### config.mk
export PLATFORM = asap7
export DESIGN_NAME = load_align_ctrl
export DESIGN_NICKNAME = d
export VERILOG_FILES = /design/src/rtl/cpu_pkg.sv /design/src/rtl/load_extend.sv /design/src/rtl/load_align_ctrl.sv
export SDC_FILE = /design/constraint.sdc
export NUM_CORES = 1
export LEC_CHECK = 0
export CAP_MARGIN = 20
export CELL_PAD_IN_SITES_DETAIL_PLACEMENT = 1
export CELL_PAD_IN_SITES_GLOBAL_PLACEMENT = 1
export CORE_UTILIZATION = 51
export CORNER = TC
export DETAILED_ROUTE_END_ITERATION = 8
export DONT_BUFFER_PORTS = 1
export HOLD_SLACK_MARGIN = 10.0
export PLACE_DENSITY = 0.9
export SLEW_MARGIN = 5
export SYNTH_ARGS = -nofsm -noshare
export SYNTH_HDL_FRONTEND = slang
export SYNTH_SLANG_ARGS = --single-unit
### constraint.sdc
# times in ps, capacitances in fF
create_clock -name Clock -period 710 [get_ports Clock]
set_clock_uncertainty 20 [all_clocks]
set_input_delay 142 -clock Clock [delete_from_list [all_inputs] [get_ports Clock]]
set_output_delay 142 -clock Clock [all_outputs]
set_load 1 [all_outputs]
### src/rtl/cpu_pkg.sv
package cpu_pkg;

  typedef enum logic [2:0] {
    LB  = 3'd0,
    LBU = 3'd1,
    LH  = 3'd2,
    LHU = 3'd3,
    LW  = 3'd4
  } load_t;

  typedef enum logic [1:0] {
    IDLE = 2'd0,
    WAIT = 2'd1,
    RESP = 2'd2
  } lsu_state_t;

  // Encodings outside load_t are checked as full words.
  function automatic logic addr_aligned(input load_t t, input logic [1:0] off);
    case (t)
      LB, LBU: return 1'b1;
      LH, LHU: return ~off[0];
      default: return off == 2'b00;
    endcase
  endfunction

endpackage

### src/rtl/load_extend.sv
module load_extend
  import cpu_pkg::*;
(
  input  logic [31:0] rdata,
  input  logic [1:0]  off,
  input  load_t       ltype,
  output logic [31:0] data
);

  logic [7:0]  lane_b;
  logic [15:0] lane_h;

  always_comb begin
    lane_b = rdata[31:24];
    case (off)
      2'd0:    lane_b = rdata[31:24];
      2'd1:    lane_b = rdata[23:16];
      2'd2:    lane_b = rdata[15:8];
      default: lane_b = rdata[7:0];
    endcase
    lane_h = off[1] ? rdata[15:0] : rdata[31:16];
  end

  always_comb begin
    data = rdata;
    case (ltype)
      LB:      data = {{24{lane_b[7]}}, lane_b};
      LBU:     data = {24'h000000, lane_b};
      LH:      data = {{16{lane_h[15]}}, lane_h};
      LHU:     data = {16'h0000, lane_h};
      default: data = rdata;
    endcase
  end

endmodule

### src/rtl/load_align_ctrl.sv
module load_align_ctrl
  import cpu_pkg::*;
#(
  parameter int unsigned TIMEOUT_CYCLES = 255
) (
  input  logic        Clock,
  input  logic        nReset,
  input  logic        ReqValid,
  input  logic [2:0]  ReqType,
  input  logic [31:0] ReqAddr,
  input  logic        Flush,
  output logic        MemRead,
  output logic [31:0] MemAddr,
  input  logic        MemReady,
  input  logic [31:0] MemRData,
  output logic        Stall,
  output logic        RespValid,
  output logic [31:0] Result,
  output logic        AddrErr,
  output logic        BusErr
);

  localparam int unsigned CNT_W = $clog2(TIMEOUT_CYCLES + 1);

  lsu_state_t       state;
  lsu_state_t       state_nx;
  load_t            req_type;
  load_t            type_q;
  logic [1:0]       off_q;
  logic [31:0]      addr_q;
  logic [31:0]      result_q;
  logic [31:0]      ext_data;
  logic [CNT_W-1:0] cnt_q;
  logic             flushed_q;
  logic             buserr_q;
  logic             addrerr_q;
  logic             aligned;
  logic             take;
  logic             timeout;

  assign req_type = load_t'(ReqType);
  assign aligned  = addr_aligned(req_type, ReqAddr[1:0]);
  assign take     = ReqValid & ~Flush & aligned;
  assign timeout  = (cnt_q == CNT_W'(TIMEOUT_CYCLES - 1));

  load_extend u_extend (
    .rdata (MemRData),
    .off   (off_q),
    .ltype (type_q),
    .data  (ext_data)
  );

  always_ff @(posedge Clock) begin
    if (!nReset) state <= IDLE;
    else         state <= state_nx;
  end

  always_comb begin
    state_nx = state;
    case (state)
      IDLE:    if (take) state_nx = WAIT;
      WAIT:    if (MemReady || timeout) state_nx = RESP;
      RESP:    state_nx = IDLE;
      default: state_nx = IDLE;
    endcase
  end

  always_comb begin
    MemRead   = 1'b0;
    Stall     = 1'b0;
    RespValid = 1'b0;
    BusErr    = 1'b0;
    case (state)
      IDLE: Stall = take;
      WAIT: begin
        MemRead = 1'b1;
        Stall   = 1'b1;
      end
      RESP: begin
        RespValid = ~flushed_q & ~Flush;
        BusErr    = buserr_q & ~flushed_q & ~Flush;
      end
      default: ;
    endcase
  end

  always_ff @(posedge Clock) begin
    if (!nReset) begin
      type_q    <= LB;
      off_q     <= '0;
      addr_q    <= '0;
      result_q  <= '0;
      cnt_q     <= '0;
      flushed_q <= 1'b0;
      buserr_q  <= 1'b0;
      addrerr_q <= 1'b0;
    end else begin
      addrerr_q <= (state == IDLE) & ReqValid & ~Flush & ~aligned;
      case (state)
        IDLE: begin
          buserr_q <= 1'b0;
          if (take) begin
            type_q <= req_type;
            off_q  <= ReqAddr[1:0];
            addr_q <= {ReqAddr[31:2], 2'b00};
          end
        end
        WAIT: begin
          cnt_q <= cnt_q + CNT_W'(1);
          if (Flush) flushed_q <= 1'b1;
          if (MemReady) begin
            result_q <= ext_data;
            buserr_q <= 1'b0;
          end else if (timeout) begin
            result_q <= '0;
            buserr_q <= 1'b1;
          end
        end
        RESP: begin
          flushed_q <= 1'b0;
          cnt_q     <= '0;
        end
        default: ;
      endcase
    end
  end

  assign MemAddr = addr_q;
  assign Result  = result_q;
  assign AddrErr = addrerr_q;

endmodule

; Word level (Yosys, flattened, before mapping)
; Index checks and enable logic that the tools add are counted.
[totals]
regBits = 80
in_bits = 72
output_inout_bits = 69
word_cells = 72
[classes]
add_sub_neg = 1
n_eq_ne = 15
n_mux = 19
n_bitwise = 12
n_reduce_logical = 16
[ops]
columns = op, count
row1 = $pmux 32 s4, 1
row2 = $mux 32, 2
row3 = $pmux 8 s3, 1
row4 = $mux 16, 1
row5 = $pmux 8 s2, 1
row6 = $eq 3x2->1 const B, 4
row7 = $reduce_and 2->1, 5
row8 = $add 8x1->8 const B, 1
row9 = $and 1x1->1, 8
row10 = $eq 8x8->1 const B, 1
row11 = $pmux 1 s2, 4
row12 = $eq 3x1->1 const B, 2
row13 = $logic_not 2->1, 3
row14 = $logic_not 3->1, 2
row15 = $mux 1, 6
row16 = $ne 2x2->1 const B, 3
row17 = $reduce_bool 2->1, 3
row18 = $eq 2x1->1 const B, 2
row19 = $eq 2x2->1 const B, 2
row20 = $mux 2, 2
row21 = $not 1->1, 4
row22 = $pmux 2 s2, 1
row23 = $reduce_or 2->1, 2
row24 = $ne 3x3->1 const B, 1
row25 = $logic_or 1x1->1, 1

; Logic depth before layout (Yosys ltp)
; Gate-level depths: netlist (run 1).
[logic_depth]
word_depth = 6
mapped_depth = 7
depth_no_buf = 5

; Modules after synthesis
; From an unflattened synthesis (run 1), not the netlist that was laid out.
[hier_totals]
hier_cells = 461
area_unflattened_um2 = 57.708
[by_module_without_submodules]
columns = module, n_inst, cells_per_inst, area_per_inst_um2, seq_area_each_um2
row1 = load_align_ctrl, 1, 363, 47.006, 23.328
row2 = load_extend, 1, 98, 10.702, 0.000

; Worst setup path before layout (run 1)
; No wires, ideal clock.
[synth_timing]
kind = input -> output
from = input Flush
to = output Stall
arrival_ps = 266.8
required_time_ps = 548.0
setup_slack_ps = 281.2
cell_stages = 5
path_buffers = 2
cell_sequence = INVx1 AND4x1 BUFx2 BUFx2 AO21x1
[synth_via]
elab_chain_len = 4
[synth_rtl]
columns = element, line
row1 = from (decl), load_align_ctrl.sv:11  ; input logic Flush,
row2 = $not 1->1, load_align_ctrl.sv:43  ; assign take = ReqValid & ~Flush & aligned;
row3 = $and 1x1->1 (2 in series), load_align_ctrl.sv:43
row4 = $pmux 1 s2, load_align_ctrl.sv:73  ; case (state)
row5 = to (decl), load_align_ctrl.sv:16  ; output logic Stall,
; No other way between the ends.

; Worst setup path after layout (run 1)
[layout_timing]
from = register state[1]
to = output Stall
[layout_via]
elab_chain_len = 2
word_cells_on_any_way = 3
classes_between = eq/ne: 1 / mux: 1 / reduce/logical: 1
[layout_rtl]
columns = element, line
row1 = from (decl), load_align_ctrl.sv:25  ; lsu_state_t state;
row2 = from (signal assigned), load_align_ctrl.sv:55  ; else state <= state_nx;
row3 = $eq 2x1->1 / $logic_not 2->1 (equally long branches), load_align_ctrl.sv:73
row4 = $pmux 1 s2 *, load_align_ctrl.sv:73
; Mark *: on every way between the ends. The rest lies on a longest branch, timed or not.

==> summary.txt, run 1 <==
status = completed
Crit. End Element = primary output
fill count = 715
R2R setup slack = 368 ps
placed cell area = 53.57 µm²
Synth Warn # = 1
post_cts resized = 0
power per cell area = 4596 mW/mm²
final WL = 1227 µm
FMAX = 2262 MHz
ANT nets after route = 0
Max Root-Sink Buffers = 2
die height = 12.24 µm
vias in the first global route = 3808
# H-tree levels = 3
Crit path buffers/inverters = 1
Final setup violation count = 0
Setup Total Neg Slack = 0 ps
Non-Filler Instances = 482
first-pass GRT wire length = 1888 µm
ANT cells = 0
Hold Buf Count CTS = 0
cell area after layout = 54.94 µm²
Core Region = 102.0 µm²
DRT iter0 DRCs = 114
Fin Hold WS = 50.15 ps
Multi-input gate area = 23.85 µm²
FF+latch area = 23.33 µm²
#FFs+latches synth = 80
min Tclk post-route = 442.1 ps
Pleak = 46.75 nW
fin util = 0.5388
crit path max fanout = 37
r2r worst-path depth = 6
Hold/Removal Path Class = reg -> reg
Die W = 12.24 µm
Post-Synthesis Cells = 419
Final Hold Violating Endpoints = 0
Initial Util = 0.5248
Avg Vias per Cell = 8.010
Top FF cell, synth = DFFHQNx1
dpl ws = 278.8 ps
Crit Path Category = reg -> out
GRT Total Usage = 0.09847
largest net degree at the start of global routing = 66
final worst path period share = 0.6227
post-synth top area share = 0.4360
largest cells by area after synthesis = DFFHQNx1, AO21x1, OA211x2, INVx1, AO32x1
area grow syn2layout = 2.669%
Tightest Pin Transition = 109.2 ps
Critical Path Start Type = flip-flop
RSZ-0062 raised after global routing = no
hold path depth = 2
final worst setup slack = 267.9 ps
# rows = 37
Crit-path slowest cell = DFFHQNx1
HPWL Detailed = 915.1 µm
area leader, netlist = DFFHQNx1
total gr overflow = 0
Worst R2R Start = state[1]
Synth async-reset ratio = 0
I/O pins = 141
Req. time, crit path = 548 ps
critical-path cell list = AND4x1 > BUFx3 > AO21x1
Peak VDD IR = 1.624 mV
hold path start = Result[1]
# DRC = 0
Final Power = 0.2525 mW
fraction of layout cells with a size suffix above 1 = 0.2451
TritonCTS clock tree = done
Synth top cells by count = INVx1, DFFHQNx1, AO21x1
CTS clk-pin slew, worst paths = 39 ps
1st-pass router iterations = 4
Yosys cell types = 33
GP Congestion = 0.5576
worst-skew pair later-pin latency = 67 ps
Max Slew Vio Count = 0
Avg WL per Cell = 2.546 µm
critical path arrival = 280 ps
die footprint = 149.9 µm²
Max-slew headroom = 0.6587
Critical Path Max Stage Delay = 92 ps
via count = 3861
Top Family by Delay on Critical Path = flip-flops
Hold EP = Result[1]
# clock sinks = 80
count leader, synth = INVx1
dpl cells = 466
IO buf count = 0
clock buffer count from CTS = 9
Final nets = 475
postcts setup bufs = 0
worst r2r dst = type_q[0]
sequential share of the synthesized area = 0.4360
Clk Tree Root Cell = BUFx2
MaxCap Viol Count = 0
synthesized cell area = 53.51 µm²
Synth Area per Inst = 0.1277 µm²
[final cells by class]
| cell class | instances | share of cell area |
|---|---|---|
| Tap cell | 74 | 0.03928 |
| Inverter | 88 | 0.07059 |
| Tie cell | 2 | 0.001592 |
| Sequential cell | 80 | 0.4246 |
| Timing Repair Buffer | 3 | 0.004777 |
| Clock buffer | 12 | 0.01911 |
| Multi-Input combinational cell | 219 | 0.4342 |
| Clock inverter | 4 | 0.005839 |
[worst min-delay path, delay by kind of cell (launching register included)]
family / cells / cell delay (ps)
buffers and inverters: 1 / 13
AOI/OAI and AO/OA: 1 / 24
DFF: 1 / 53
[state kept, by name (all words and copies together), names as in the netlist]
signal and count:
buserr_q 1, Result 32, AddrErr 1, off_q 2
type_q 3, MemAddr 30, state 2, cnt_q 8
flushed_q 1
[cell families (layout without fill, tap and decap cells)]
kind of cell / Yosys count / count (layout) / synth area share
DFF: 80 / 80 / 0.4360
other: 1 / 2 / 0.0008174
buffers and inverters: 119 / 107 / 0.1174
AOI/OAI and AO/OA: 165 / 165 / 0.3526
and+or+nand+nor: 53 / 53 / 0.09019
xor gates and xnor gates: 1 / 1 / 0.002997
[cells in the final DEF, fill, tap and decap left out]
cell type,synthesis,final
OR3x1,3,3
INVx5,0,1
NOR2x1,4,4
INVx1,87,87
BUFx10,0,1
AND3x1,17,17
AO222x2,6,6
AOI22x1,1,1
OA21x2,6,6
AO221x1,14,14
OR5x1,1,1
AOI21x1,1,1
AO21x1,56,56
DFFHQNx1,80,80
AO21x2,1,1
TIELOx1,1,2
AND4x1,2,2
OAI21x1,2,2
AO221x2,10,10
AND2x2,11,11
BUFx4f,1,1
OA211x2,41,41
XNOR2x2,1,1
AND2x4,1,1
INVx3,1,4
BUFx3,2,3
AND3x2,1,1
AO22x1,7,7
OA22x2,1,1
OR4x1,4,4
NAND2x1,8,8
AO32x1,19,19
BUFx2,27,10
OR2x2,1,1
[report_power, final]
group	internal (mW)	switching, mW
Clock	0.0252	0.0475
Combinational	0.0193	0.0180
Sequential	0.140	0.00284
Total	0.184	0.0684
[routing by layer]
layer  part of all wire  wire length [µm]  track usage
M2                 0.32               398       0.1828
M3                 0.46               565       0.1923
M4                 0.16               199      0.07538
M5                0.052                64      0.03483
M6                    0                 0            0
M7                    0                 0            0
[worst max-delay path by stage]
stage / from / to / cells past startpoint
finish: state[1] / Stall / 3
global route: state[1] / Stall / 3
floorplan: Flush / Stall / 5
CTS: state[1] / Stall / 3
global placement: Flush / Stall / 4
detailed placement: Flush / Stall / 4
Note: power is estimated with default switching activity, not from simulation.
==> inputs of run 2 (changes only) <==
--- a/config.mk
+++ b/config.mk
@@ -5,15 +5,16 @@
 export SDC_FILE = /design/constraint.sdc
 export NUM_CORES = 1
 export LEC_CHECK = 0
+export ABC_AREA = 1
 export CAP_MARGIN = 20
 export CELL_PAD_IN_SITES_DETAIL_PLACEMENT = 1
 export CELL_PAD_IN_SITES_GLOBAL_PLACEMENT = 1
-export CORE_UTILIZATION = 51
+export CORE_UTILIZATION = 43
 export CORNER = TC
 export DETAILED_ROUTE_END_ITERATION = 8
 export DONT_BUFFER_PORTS = 1
 export HOLD_SLACK_MARGIN = 10.0
-export PLACE_DENSITY = 0.9
+export PLACE_DENSITY = 0.81
 export SLEW_MARGIN = 5
 export SYNTH_ARGS = -nofsm -noshare
 export SYNTH_HDL_FRONTEND = slang
==> constraint.sdc (replaced) <==
# times in ps, capacitances in fF
create_clock -name Clock -period 380 [get_ports Clock]
set_clock_uncertainty 20 [all_clocks]
set_input_delay 76 -clock Clock [delete_from_list [all_inputs] [get_ports Clock]]
set_output_delay 76 -clock Clock [all_outputs]
set_load 1 [all_outputs]
==> run 2 against run 1 <==
Worst hold slack worse by 37 ps; register-to-register slack worse by 300 ps; area after synthesis is 19% higher; final cell count is 42% higher; worst setup slack worse by 230 ps; total power is 120% higher; wire length is 24% higher; clock power is 150% higher; critical path type unchanged; cell area is 32% higher; sequential power is 89% higher; sequential share of layout area is 10 points lower.
==> summary.txt, run 2 <==
Die W = 14.18 µm (+16%)
Max Root-Sink Buffers = 2 (unchanged)
vias in the first global route = 4730 (+24%)
RSZ-0062 raised after global routing = no
Req. time, crit path = 284 ps (-264 ps)
Synth Area per Inst = 0.1217 µm² (-4.7%)
Avg Vias per Cell = 6.743 (-16%)
Post-Synthesis Cells = 524 (+25%)
DRT iter0 DRCs = 58 (-49%)
HPWL Detailed = 1070 µm (+17%)
Pleak = 60.45 nW (+29%)
Final nets = 664 (+40%)
area grow syn2layout = 13.53%
Synth top cells by count = INVx1, OAI21x1, DFFHQNx1
Final setup violation count = 0 (unchanged)
Top FF cell, synth = DFFHQNx1
hold path depth = 4 (+2)
GRT Total Usage = 0.09595 (-0.002522)
Synth async-reset ratio = 0 (unchanged)
MaxCap Viol Count = 0 (unchanged)
TritonCTS clock tree = done
count leader, synth = INVx1
Clk Tree Root Cell = BUFx4
fraction of layout cells with a size suffix above 1 = 0.2496 (+0.004483)
IO buf count = 0 (unchanged)
ANT nets after route = 0 (unchanged)
FMAX = 2953 MHz
synthesized cell area = 63.77 µm² (+19%)
Yosys cell types = 32 (-3.0%)
area leader, netlist = DFFHQNx1
R2R setup slack = 67 ps (-301 ps)
first-pass GRT wire length = 2377 µm (+26%)
commonest non-fill, non-tap cell in the layout = OAI21x1
Max Slew Vio Count = 0 (unchanged)
largest cells by area after synthesis = DFFHQNx1, OAI21x1, AOI21x1, INVx1, NOR2x1
hold path start = MemRData[24]
worst-skew pair later-pin latency = 65 ps (-2 ps)
via count = 4619 (+20%)
post_cts resized = 0 (unchanged)
GP Congestion = 0.5518 (-1.0%)
# rows = 44 (+19%)
# H-tree levels = 3 (unchanged)
Core Region = 144.3 µm² (+42%)
worst r2r dst = Result[9]
Max-slew headroom = 0.2695 (-0.3892)
# clock sinks = 80 (unchanged)
ANT cells = 0 (unchanged)
commonest non-fill, non-tap cells in the layout = OAI21x1, INVx1, BUFx2, DFFHQNx1, AOI21x1
final WL = 1519 µm (+24%)
r2r worst-path depth = 8 (+2)
max reg flops = 32 (unchanged)
Hold Buf Count CTS = 72 (+72)
CTS clk-pin slew, worst paths = 25 ps (-14 ps)
Avg WL per Cell = 2.218 µm (-13%)
min Tclk post-route = 338.6 ps
Worst R2R Start = state[0]
1st-pass router iterations = 3 (-1)
Critical Path Start Type = flip-flop
largest net degree at the start of global routing = 43 (-35%)
clock buffer count from CTS = 9 (unchanged)
# DRC = 0 (unchanged)
status = completed
Crit Path Category = reg -> out
power per cell area = 7664 mW/mm² (+67%)
Peak VDD IR = 2.103 mV (+30%)
total gr overflow = 0 (unchanged)
#FFs+latches synth = 80 (unchanged)
critical path arrival = 243 ps (-38 ps)
final worst path period share = 0.8911
Initial Util = 0.4418 (-0.08300)
die height = 14.18 µm (+16%)
Final Hold Violating Endpoints = 0 (unchanged)
crit path max fanout = 7 (-81%)
postcts setup bufs = 0 (unchanged)
sequential share of the synthesized area = 0.3658 (-0.07017)
Tightest Pin Transition = 233.7 ps (+124.5 ps)
Crit. End Element = primary output
Fin Hold WS = 12.95 ps (-37.20 ps)
die footprint = 201.0 µm² (+34%)
Hold/Removal Path Class = in -> reg
Synth Warn # = 1 (unchanged)
I/O pins = 141 (unchanged)
Hold EP = Result[24]
Setup Total Neg Slack = 0 ps (unchanged)
post-synth top area share = 0.3658 (-0.07017)
## run 2: cell types whose count changed after synthesis, moves of 18 or more
cell | before | now
AO21x1 | 56 | 17
OAI21x1 | 2 | 100
OA211x2 | 41 | 5
AO32x1 | 19 | 1
AOI21x1 | 1 | 72
NOR2x1 | 4 | 36
## run 2: final cells by class
cell class,count,area [µm²]
flip-flops and latches,80,23.33
inverters,104,4.709
well taps,88,2.566
repair buffers,92,7.144
clock inverters,3,0.2187
fillers,1007,71.94
multi-input cells,303,32.62
tie cells,2,0.08748
clock buffers,13,1.735
## run 2: logic make-up after synthesis
logic type,Yosys count,share of synthesized area
buffers and inverters,140,0.1221
AOI/OAI and AO/OA,211,0.3816
and+or+nand+nor,92,0.1299
other,1,0.0006859
DFF,80,0.3658
## run 2: routing by layer
metal | up-vias | share of wire | GRT usage | wire [µm]
M1 | 1815 | - | - | -
M2 | 2456 | 0.34 | 0.1852 | 523
M3 | 263 | 0.49 | 0.1938 | 742
M4 | 85 | 0.11 | 0.04713 | 160
M5 | 0 | 0.061 | 0.04288 | 92
M6 | 0 | 0 | 0 | 0
M7 | - | 0 | 0 | 0
## run 2: report_power, final
part	internal (mW)	switching [mW]	leakage (nW)
registers	0.261	0.00699	17.7
logic	0.0400	0.0655	40.2
clock network	0.0897	0.0912	2.53
total	0.391	0.164	60.5
## run 2: worst max path at each step
stage,from,end,slack [ps],cells after the start
6_report,state[1],BusErr,41,3
5_1_grt,state[1],BusErr,29,3
4_1_cts,state[1],BusErr,38,3
3_5_place_dp,off_q[1],Result[29],67,8
3_3_place_gp,ReqAddr[0],MemAddr[3],70,7
2_1_floorplan,ReqAddr[0],Stall,61,6
## run 2: critical path: stages (launching register included)
cell      delay, ps
DFFHQNx1         70
NOR2x1           40
AND3x1           41
AND2x2           25
## run 2: through the flow
step | setup slack, ps | total power, mW | cell area [µm²] | cells | utilization
detailed placement | 66.63 | 0.3633 | 64.47 | 587 | 0.4467
CTS | 38.46 | 0.5540 | 71.68 | 675 | 0.4966
finish | 41.37 | 0.5549 | 72.40 | 685 | 0.5016
global route | 29.02 | 0.5710 | 72.40 | 685 | 0.5016
floorplan | 60.85 | 0.3607 | 63.82 | 525 | -
global placement | 69.95 | 0.3616 | 64.47 | 587 | 0.4467
==> inputs of run 3 (changes only) <==
--- a/config.mk
+++ b/config.mk
@@ -9,13 +9,12 @@
 export CAP_MARGIN = 20
 export CELL_PAD_IN_SITES_DETAIL_PLACEMENT = 1
 export CELL_PAD_IN_SITES_GLOBAL_PLACEMENT = 1
-export CORE_UTILIZATION = 43
+export CORE_UTILIZATION = 48
 export CORNER = TC
 export DETAILED_ROUTE_END_ITERATION = 8
 export DONT_BUFFER_PORTS = 1
 export HOLD_SLACK_MARGIN = 10.0
-export PLACE_DENSITY = 0.81
-export SLEW_MARGIN = 5
+export PLACE_DENSITY = 0.85
 export SYNTH_ARGS = -nofsm -noshare
 export SYNTH_HDL_FRONTEND = slang
 export SYNTH_SLANG_ARGS = --single-unit
==> constraint.sdc (replaced) <==
# times in ps, capacitances in fF
create_clock -name Clock -period 330 [get_ports Clock]
set_clock_uncertainty 20 [all_clocks]
set_input_delay 66 -clock Clock [delete_from_list [all_inputs] [get_ports Clock]]
set_output_delay 66 -clock Clock [all_outputs]
set_load 1 [all_outputs]
==> run 3 against run 2 <==
Sequential power grew 15%; worst hold slack lost 0.45 ps; total power grew 24%; via count grew 3.9%; cell area grew 3.6%; final cell count grew 3.2%; sequential share of layout area shrank 1.1 points; non-clock buffer count grew 26; largest power group unchanged.
==> summary.txt, run 3 (synthesized netlist as in run 2, its figures left out) <==
status = completed
die footprint = 183.0 µm² (-9.0%)
I/O pins = 141 (unchanged)
min Tclk post-route = 323.9 ps
Avg Vias per Cell = 6.789 (+0.68%)
Final Hold Violating Endpoints = 0 (unchanged)
first-pass GRT wire length = 2497 µm (+5.0%)
final WL = 1601 µm (+5.4%)
Initial Util = 0.4912 (+0.04942)
worst-skew pair later-pin latency = 65 ps (about the same)
CTS clk-pin slew, worst paths = 25 ps (about the same)
Pleak = 64.42 nW (+6.6%)
Top Family by Delay on Critical Path = flip-flops
Die W = 13.53 µm (-4.6%)
Req. time, crit path = 244 ps (-40 ps)
1st-pass router iterations = 4 (+1)
Crit. End Element = primary output
# DRC = 0 (unchanged)
GP Congestion = 0.5420 (-1.8%)
die height = 13.53 µm (-4.6%)
Tightest Pin Transition = 237.8 ps (+4.026 ps)
Max Root-Sink Buffers = 2 (unchanged)
commonest non-fill, non-tap cell in the layout = BUFx2
# rows = 42 (-4.5%)
max reg flops = 32 (unchanged)
final worst path period share = 0.9816
fraction of layout cells with a size suffix above 1 = 0.2825 (+0.03292)
Max-slew headroom = 0.2570 (-0.01258)
postcts setup bufs = 0 (unchanged)
critical-path cell list = NAND2x1 > BUFx12 > NAND2x1
Final Power = 0.6866 mW (+24%)
Final setup violation count = 0 (unchanged)
Crit Path Category = reg -> out
Crit-path slowest cell = DFFHQNx1
Multi-input gate area = 32.67 µm² (+0.18%)
IO buf count = 0 (unchanged)
Crit path buffers/inverters = 1 (+1)
GRT Total Usage = 0.1091 (+0.01316)
FF+latch area = 23.33 µm² (unchanged)
Setup Total Neg Slack = 0 ps (unchanged)
Peak VDD IR = 3.535 mV (+68%)
HPWL Detailed = 1053 µm (-1.6%)
Clk Tree Root Cell = BUFx4
TritonCTS clock tree = done
area grow syn2layout = 17.63%
via count = 4800 (+3.9%)
total gr overflow = 0 (unchanged)
largest net degree at the start of global routing = 41 (-4.7%)
Core Region = 129.8 µm² (-10%)
commonest non-fill, non-tap cells in the layout = BUFx2, OAI21x1, INVx1, DFFHQNx1, AOI21x1
Hold/Removal Path Class = in -> reg
DRT iter0 DRCs = 83 (+43%)
most numerous cell on the critical path = NAND2x1
Max Slew Vio Count = 0 (unchanged)
RSZ-0062 raised after global routing = yes
vias in the first global route = 4892 (+3.4%)
power per cell area = 9154 mW/mm² (+19%)
ANT cells = 0 (unchanged)
# H-tree levels = 3 (unchanged)
crit path max fanout = 20 (+13)
MaxCap Viol Count = 0 (unchanged)
Critical Path Start Type = flip-flop
ANT nets after route = 0 (unchanged)
Avg WL per Cell = 2.264 µm (+2.1%)
Final nets = 690 (+3.9%)
# clock sinks = 80 (unchanged)
fill count = 939 (-6.8%)
FMAX = 3087 MHz
Critical Path Max Stage Delay = 75 ps (+5 ps)
Fin Hold WS = 12.51 ps (-0.4459 ps)
critical path arrival = 238 ps (-5 ps)
clock buffer count from CTS = 9 (unchanged)
run 3: cell types whose count changed in the layout (fill, tap and decap cells not counted), moves of 2 or more:
| cell | previous run | this run |
|---|---|---|
| BUFx3 | 5 | 7 |
| BUFx10 | 4 | 6 |
| INVx3 | 3 | 1 |
| BUFx2 | 82 | 104 |
run 3: tightest hold or removal path, stage by stage:
cell and delay, ps:
INVx1 4, AO21x1 20, INVx1 8, AND3x1 14
run 3: layout make-up:
| class | count | share of cell area |
|---|---|---|
| multi-input cells | 303 | 0.4356 |
| flip-flops and latches | 80 | 0.3110 |
| repair buffers | 118 | 0.1242 |
| inverters | 104 | 0.06278 |
| well taps | 84 | 0.03265 |
| clock buffers | 15 | 0.03168 |
| tie cells | 2 | 0.001166 |
| clock inverters | 1 | 0.0009718 |
run 3: stage by stage:
| step | setup slack, ps | instance area (µm²) | util | std cells |
|---|---|---|---|---|
| after detailed placement | 37.22 | 64.74 | 0.4987 | 586 |
| after global routing | -3.900 | 75.01 | 0.5778 | 707 |
| final | 6.059 | 75.01 | 0.5778 | 707 |
| after global placement | 43.51 | 64.74 | 0.4987 | 586 |
| after CTS | -1.435 | 74.72 | 0.5756 | 705 |
| after floorplan | 30.85 | 63.82 | - | 525 |
run 3: path summary, 6_finish.rpt:
kind,start,end,slack (ps),cells past startpoint
worst max-delay path,state[1],Stall,6,3
worst min-delay path,ReqAddr[1],AddrErr,13,4
worst max register to register,state[1],MemAddr[26],15,7
worst min register to register,MemAddr[2],MemAddr[2],32,1
run 3: report_power, final:
group | leakage, nW | internal, mW | switching, mW | total [mW]
clock network | 3.40 | 0.143 | 0.105 | 0.248
registers | 17.7 | 0.301 | 0.00842 | 0.309
logic | 43.3 | 0.0511 | 0.0781 | 0.129
run 3: repair_timing:
action	CTS	global route
hold endpoints to repair	70	1
setup endpoints to repair	2	2
resized for setup	1	3
cloned	0	1
hold buffers	103	1
run 3: routing by layer:
layer	GRT usage	routed length, µm	share of wire	up-vias
M1	-	-	-	1867
M2	0.2057	541	0.34	2572
M3	0.2313	805	0.50	272
M4	0.04880	157	0.098	89
M5	0.04617	96	0.060	0
M6	0	0	0	0
M7	0	0	0	-
